--- config.mk ---
export PLATFORM = ihp-sg13g2
export DESIGN_NAME = axis_uart_tx
export DESIGN_NICKNAME = d
export VERILOG_FILES = /design/src/rtl/axis_uart_pkg.sv /design/src/rtl/uart_bit_timer.sv /design/src/rtl/axis_uart_tx.sv
export SDC_FILE = /design/constraint.sdc
export NUM_CORES = 1
export LEC_CHECK = 0
export ABC_AREA = 1
export ABC_CLOCK_PERIOD_IN_PS = 1300
export BUFFER_PORTS_ARGS = -buffer_cell sg13g2_buf_1
export CORE_MARGIN = 25
export CORE_UTILIZATION = 45
export CTS_CLUSTER_SIZE = 8
export DETAILED_ROUTE_END_ITERATION = 10
export MAX_ROUTING_LAYER = Metal4
export PLACE_DENSITY = 0.65
export SLEW_MARGIN = 30
export SYNTH_ARGS = -nofsm -noshare
export SYNTH_HDL_FRONTEND = slang
export SYNTH_SLANG_ARGS = --single-unit
--- constraint.sdc ---
create_clock -name clock -period 1.3 [get_ports clock]
set_clock_uncertainty 0.15 [all_clocks]
set_input_delay 0.065 -clock clock [delete_from_list [all_inputs] [get_ports clock]]
set_output_delay 0.065 -clock clock [all_outputs]
set_load 0.03 [all_outputs]
--- src/rtl/axis_uart_pkg.sv ---
// axis_uart_pkg: shared FSM encoding, default frame parameters and width helpers for the UART blocks
package axis_uart_pkg;

    typedef enum logic [1:0] {
        IDLE  = 2'd0,
        START = 2'd1,
        DATA  = 2'd2,
        STOP  = 2'd3
    } state_t;

    localparam int DEF_DATA_WIDTH = 8;
    localparam int DEF_CLOCK_DIV  = 4;
    localparam int DEF_STOP_BITS  = 1;
    localparam int FRAME_BITS     = 1 + DEF_DATA_WIDTH + DEF_STOP_BITS;

    function automatic int clog2(input int n);
        int r;
        r = 0;
        while ((1 << r) < n) r++;
        return r;
    endfunction

    // A counter still needs one bit when it only ever holds zero.
    function automatic int cnt_width(input int n);
        return (n < 2) ? 1 : clog2(n);
    endfunction

endpackage

--- src/rtl/uart_bit_timer.sv ---
// uart_bit_timer: divides the clock into UART bit periods of CLOCK_DIV cycles
//   clock      : system clock, rising edge
//   reset      : synchronous active-high reset, clears the divider
//   restart    : holds the divider at zero so the next bit starts on a clean boundary
//   tick       : high during the final cycle of each bit
//   last_cycle : high one cycle before tick, so a caller can register an output
//                that must already be valid during the bit's final cycle
module uart_bit_timer
    import axis_uart_pkg::*;
#(
    parameter int CLOCK_DIV = DEF_CLOCK_DIV
) (
    input  logic clock,
    input  logic reset,
    input  logic restart,
    output logic tick,
    output logic last_cycle
);

    localparam int CW = cnt_width(CLOCK_DIV);

    logic [CW-1:0] cnt;

    assign tick       = cnt == CW'(CLOCK_DIV - 1);
    assign last_cycle = cnt == CW'(CLOCK_DIV - 2);

    always_ff @(posedge clock) begin
        if (reset || restart || tick)
            cnt <= '0;
        else
            cnt <= cnt + CW'(1);
    end

endmodule

--- src/rtl/axis_uart_tx.sv ---
// axis_uart_tx: AXI-stream word consumer that serialises each word onto a UART line, LSB first
//   clock  : system clock, rising edge
//   reset  : synchronous active-high reset; abandons any frame in progress
//   idata  : stream data, latched only on handshake
//   ivalid : stream valid
//   iready : stream ready (registered); high in IDLE and in the final stop cycle
//   txd    : UART line (registered), idles high
//   busy   : high while a frame is in progress (registered)
module axis_uart_tx
    import axis_uart_pkg::*;
#(
    parameter int DATA_WIDTH = DEF_DATA_WIDTH,
    parameter int CLOCK_DIV  = DEF_CLOCK_DIV,
    parameter int STOP_BITS  = DEF_STOP_BITS
) (
    input  logic                  clock,
    input  logic                  reset,
    input  logic [DATA_WIDTH-1:0] idata,
    input  logic                  ivalid,
    output logic                  iready,
    output logic                  txd,
    output logic                  busy
);

    localparam int BW = cnt_width(DATA_WIDTH);

    state_t                state;
    logic [DATA_WIDTH-1:0] shift;
    logic [BW-1:0]         bit_cnt;
    logic                  stop_cnt;
    logic                  tick;
    logic                  last_cycle;
    logic                  take;
    logic                  final_stop;

    assign take       = ivalid && iready;
    assign final_stop = stop_cnt == 1'(STOP_BITS - 1);

    // The divider is parked at zero in IDLE, so a frame's first bit is always full length.
    uart_bit_timer #(
        .CLOCK_DIV(CLOCK_DIV)
    ) u_timer (
        .clock     (clock),
        .reset     (reset),
        .restart   (state == IDLE),
        .tick      (tick),
        .last_cycle(last_cycle)
    );

    always_ff @(posedge clock) begin
        if (reset) begin
            state    <= IDLE;
            shift    <= '0;
            bit_cnt  <= '0;
            stop_cnt <= 1'b0;
            txd      <= 1'b1;
            iready   <= 1'b0;
            busy     <= 1'b0;
        end else begin
            case (state)
                IDLE: begin
                    iready <= !take;
                    busy   <= take;
                    txd    <= !take;
                    if (take) begin
                        shift <= idata;
                        state <= START;
                    end
                end
                START: begin
                    if (tick) begin
                        state   <= DATA;
                        txd     <= shift[0];
                        shift   <= shift >> 1;
                        bit_cnt <= '0;
                    end
                end
                DATA: begin
                    if (tick) begin
                        if (bit_cnt == BW'(DATA_WIDTH - 1)) begin
                            state    <= STOP;
                            txd      <= 1'b1;
                            stop_cnt <= 1'b0;
                        end else begin
                            txd     <= shift[0];
                            shift   <= shift >> 1;
                            bit_cnt <= bit_cnt + BW'(1);
                        end
                    end
                end
                STOP: begin
                    // Open the stream for the last stop cycle so a waiting word starts with no gap.
                    if (last_cycle && final_stop)
                        iready <= 1'b1;
                    if (tick) begin
                        if (!final_stop) begin
                            stop_cnt <= 1'b1;
                        end else if (take) begin
                            shift  <= idata;
                            state  <= START;
                            txd    <= 1'b0;
                            iready <= 1'b0;
                        end else begin
                            state <= IDLE;
                            busy  <= 1'b0;
                        end
                    end
                end
                default: state <= IDLE;
            endcase
        end
    end

endmodule

# Word level (Yosys, flattened, before mapping)
# Cells that the tools add are included.
# Widths: inputs -> output; s select.
# totals
register_bits,19
output_inout_bits,3
# op_classes
n_eq_ne,15
n_bitwise,1
reduce_logical,15
muxes,40
n_addsub,2
# ops
cell,count
$mux 8,6
$pmux 8 s4,1
$mux 1,18
$mux 2,6
$ne 2x2->1 const B,6
$reduce_and 4->1,3
$reduce_and 5->1,2
$mux 3,3
$eq 2x2->1 const B,4
$pmux 2 s4,1
$ne 2x1->1 const B,3
$pmux 1 s2,3
$pmux 3 s2,1
$reduce_and 6->1,1
$reduce_bool 2->1,3
$pmux 1 s4,1
$add 3x1->3 const B,1
$eq 3x3->1 const B,1
$add 2x1->2 const B,1
$eq 2x1->1 const B,1
$logic_and 1x1->1,2
$logic_not 2->1,1
$logic_or 1x1->1,2
$logic_not 1->1,1
$not 1->1,1

# Depth between registers and ports, before layout
# logic_depth
depth_word,7
depth_mapped,8

# Hierarchy
# A second synthesis with hierarchy kept.
# unflattened
cells_unflattened,150
area_unflattened_um2,1988.6
# modules_own_cells
mod,area_per_inst_um2,n_inst,cells_per_inst
axis_uart_tx,1783.6,1,137
uart_bit_timer,205.0,1,13

# Least setup slack after synthesis
# OpenSTA, ideal clock, no wires.
# synth_path
kind,reg2reg
from,register iready
to,register shift[0]
n_path_buf,0
stages_incl_launch_ff,9
setup_ns,0.120
setup_slack_ns,0.205
t_required_ns,1.030
period_less_slack_ns,1.095
arrival_time_ns,0.825
cell_sequence,dfrbpq_1 > nand2_2 > inv_2 > nor2_2 > inv_1 > nand3_1 > nand2_1 > nand2_1 > nor2b_1
# synth_between
elab_chain_len,5
# synth_rtl
item,line_no,rtl
"start, declared",axis_uart_tx.sv:20,"output logic iready,"
"start signal, assigned",axis_uart_tx.sv:62,iready <= !take;
$logic_and 1x1->1 *,axis_uart_tx.sv:36,assign take = ivalid && iready;
$mux 8 *,n/a,
$mux 8 (2 in a row),n/a,
$pmux 8 s4 *,n/a,
"end signal, assigned",axis_uart_tx.sv:66,shift <= idata;
"end signal, assigned",axis_uart_tx.sv:74,shift <= shift >> 1;
"end signal, assigned",axis_uart_tx.sv:86,shift <= shift >> 1;
"end, declared",axis_uart_tx.sv:28,logic [DATA_WIDTH-1:0] shift;
# Mark *: on every way between the ends. The rest lies on a longest branch, timed or not. The select of a mux whose other input is x is not followed.
# A chain may end at the register's enable or synchronous reset.

# Final worst setup path
# layout_path
from,input port ivalid
to,register shift[2]
# layout_between
elab_chain_len,5
# layout_rtl
item,line_no,rtl
"start, declared",axis_uart_tx.sv:19,"input logic ivalid,"
$logic_and 1x1->1 *,axis_uart_tx.sv:36,
$mux 8 *,n/a,
$mux 8 (2 in a row),n/a,
$pmux 8 s4 *,n/a,
# Marks and branches as above.

==> flow_metrics.env <==
export IMPL_fanout_violations=0
export IMPL_place_gp_congestion=0.5433
export IMPL_hold_viol=0
export IMPL_core_area_sq_um=3919
export IMPL_cts_htree_levels=2
export IMPL_clock_root_buffer="buf_2"
export IMPL_synth_cell_type_count=21
export IMPL_mostFrequentLayoutCells="nand2_1 (43), nor2_1 (19), tiehi (18)"
export IMPL_antenna_cells=0
export IMPL_vias_per_cell=4.848
export IMPL_worst_pin_slew_ns=0.2576
export IMPL_power_frac_comb_pct=16.1
export IMPL_drt_iter0_markers=71
export IMPL_internal_power_w=0.0009642
export IMPL_p_leak_nw=103.3
export IMPL_drc=0
export IMPL_synthToLayoutAreaGrowth_pct=23.78
export IMPL_cp_max_fo=7
export IMPL_routed_top_layer="Metal4"
export IMPL_drive_gt1_share_pct=12.18
export IMPL_antenna_found_initial=0
export IMPL_holdPathStages=1
export IMPL_layout_nets=208
export IMPL_wl_metal4_microns=125
export IMPL_rsz0062_at_grt="false"
export IMPL_overflow=0
export IMPL_r2r_cells=7
export IMPL_synth_area_sq_um=1938
export IMPL_timing_hold_ws_ns=0.1332
export IMPL_seq_power_share_pct=66.6
export IMPL_min_period_ns=1.182
export IMPL_die_x_microns=115.6
export IMPL_synth_warnings=1
export IMPL_run_status="complete, no violations"
export IMPL_clk_latency_ns=0.20
export IMPL_numCtsBuffers=5
export IMPL_clk_pin_slew_ns=0.06
export IMPL_drt_wl_total_mm=3.258
export IMPL_crit_chain="dlygate4sd3_1, buf_1, nand2_2, inv_2, nor2_2, inv_1, nand3_1, buf_1, nand2_1, nand2_1, nor2b_1"
export IMPL_cts_tree="built"
export IMPL_drv_slew=0
export IMPL_metal3_length_mm=1.417
export IMPL_final_common_cell="nand2_1"
export IMPL_pwr_share_clk_pct=17.3
export IMPL_cpPeakStageDelay_ns=0.35
export IMPL_cp_slowest_cell="dlygate4sd3_1"
export IMPL_die_h_microns=115.6
export IMPL_end_kind="flop"
export IMPL_netSwitchingFraction_pct=20.89
export IMPL_io_buffers=13
export IMPL_period_share_pct=90.93
export IMPL_synth_seq_cells=18
export IMPL_path_class="in2reg"
export IMPL_power_switching_w=0.0002547
export IMPL_hold_path_class="reg2reg"
export IMPL_cts_sinks=18
export IMPL_drv_cap=0
export IMPL_netlist_instances=147
export IMPL_wl_metal2_mm=1.715
export IMPL_final_core_util_pct=61.20
export IMPL_relSlewSlack_pct=89.73
export IMPL_clock_path_buffers=2
export IMPL_crit_arrival_ns=1.11
export IMPL_track_usage_pct=4.980
export IMPL_grt_pass1_wl_mm=5.428
export IMPL_wl_per_cell_microns=16.54
export IMPL_avgSynthCellArea_sq_um=13.18
export IMPL_grt_pass1_vias=954
export IMPL_dieArea_sq_um=13370
export IMPL_grt_max_degree=9
export IMPL_taps=0
export IMPL_cp_required_ns=1.22
export IMPL_row_count=16
export IMPL_place_hpwl_mm=2.527
export IMPL_vdd_drop_max_mv=3.801
export IMPL_firstDrtPassIters=4
export IMPL_ios=14
export IMPL_postLayoutCellArea_sq_um=2399
export IMPL_powerDensity_nw_per_um2=508.2
export IMPL_ant_nets=0
export IMPL_dp_cells=180
export IMPL_setup_violations=0
export IMPL_post_dp_cell_area_sq_um=2175
export IMPL_route_vias_total=955
export IMPL_ys_seq_area_share_pct=45.51
export IMPL_fmax_ghz=0.8460
export IMPL_start_util_pct=49.44
export IMPL_worstSetupStartpointType="input port"
export IMPL_fin_setup_tns_ns=0
export IMPL_fin_cells=197
[cell usage after synthesis, drive strengths merged]
cell type / number / share of area (%)
o21ai: 3 / 1.4
inv: 17 / 5.2
nand3: 5 / 2.3
a21oi: 14 / 6.6
nor2: 21 / 8.2
tiehi: 1 / 0.37
dfrbpq: 18 / 46
a21o: 1 / 0.66
nand2: 51 / 21
buf: 2 / 1.2
nand4: 1 / 0.56
nor3: 2 / 1.7
nand2b: 1 / 0.47
nor2b: 9 / 4.4
a221oi: 1 / 0.75
[registers in the layout, summed over array words and instances (netlist names)]
name	flops
state	2
iready	1
bit_cnt	3
txd	1
busy	1
u_timer.cnt	2
shift	8
[path summary, 6_finish.rpt]
path	from	end	slack, ns
min reg2reg	u_timer.cnt[0]	u_timer.cnt[0]	0.13
max	ivalid	shift[2]	0.12
max reg2reg	state[0]	shift[0]	0.13
min	u_timer.cnt[0]	u_timer.cnt[0]	0.13
[final cells by class]
cell class                      instances  area [sq um]
Inverter                               17         101.6
Tie cell                               18         130.6
Fill cell                             225          1520
Clock buffer                            5         45.36
Sequential cell                        18         885.4
Timing Repair Buffer                   28         301.2
Multi-Input combinational cell        109         923.5
Clock inverter                          2         10.89
[timing repair]
item | 4_1_cts | 5_1_grt
resized for setup | 0 | 2
endpoints found under the hold margin | 12 | 0
hold buffers | 10 | 0
endpoints found under the setup margin | 0 | 8
setup buffers | 0 | 0
[power by group through the flow]
stage | clock (W) | sequential [W] | combinational [W]
floorplan | 0 | 0.000829 | 0.000128
global placement | 0 | 0.000823 | 0.000177
detailed placement | 0 | 0.000824 | 0.000179
CTS | 0.000219 | 0.000811 | 0.000198
global route | 0.000241 | 0.000814 | 0.000222
finish | 0.000210 | 0.000812 | 0.000196
[metal layers]
metal,vias to the layer above,GRT usage [%]
Metal1,550,-
Metal2,390,9.045
Metal3,15,5.686
Metal4,0,0
Metal5,-,-
[worst max-delay path, delay by kind of cell]
family	cells	cell delay, ns
buffers and inverters	5	0.67
and+or+nand+nor	6	0.37
[metrics by stage]
stage                     total power, W  setup WS [ns]
after floorplan                0.0009575         0.2047
after global placement         0.0009992         0.1451
after detailed placement        0.001003         0.1147
after CTS                       0.001228        0.08670
after global routing            0.001277        0.01735
final                           0.001219         0.1180
[cells by family (layout without fill, tap and decap cells)]
| kind of cell | count (synthesis) | in the layout | share of synthesized area [%] |
|---|---|---|---|
| other | 1 | 18 | 0.3745 |
| and+or+nand+nor | 90 | 90 | 38.30 |
| buffers and inverters | 19 | 52 | 6.461 |
| AOI/OAI and AO/OA | 19 | 19 | 9.363 |
| DFF | 18 | 18 | 45.51 |
Note: power is estimated with default switching activity, not from simulation.
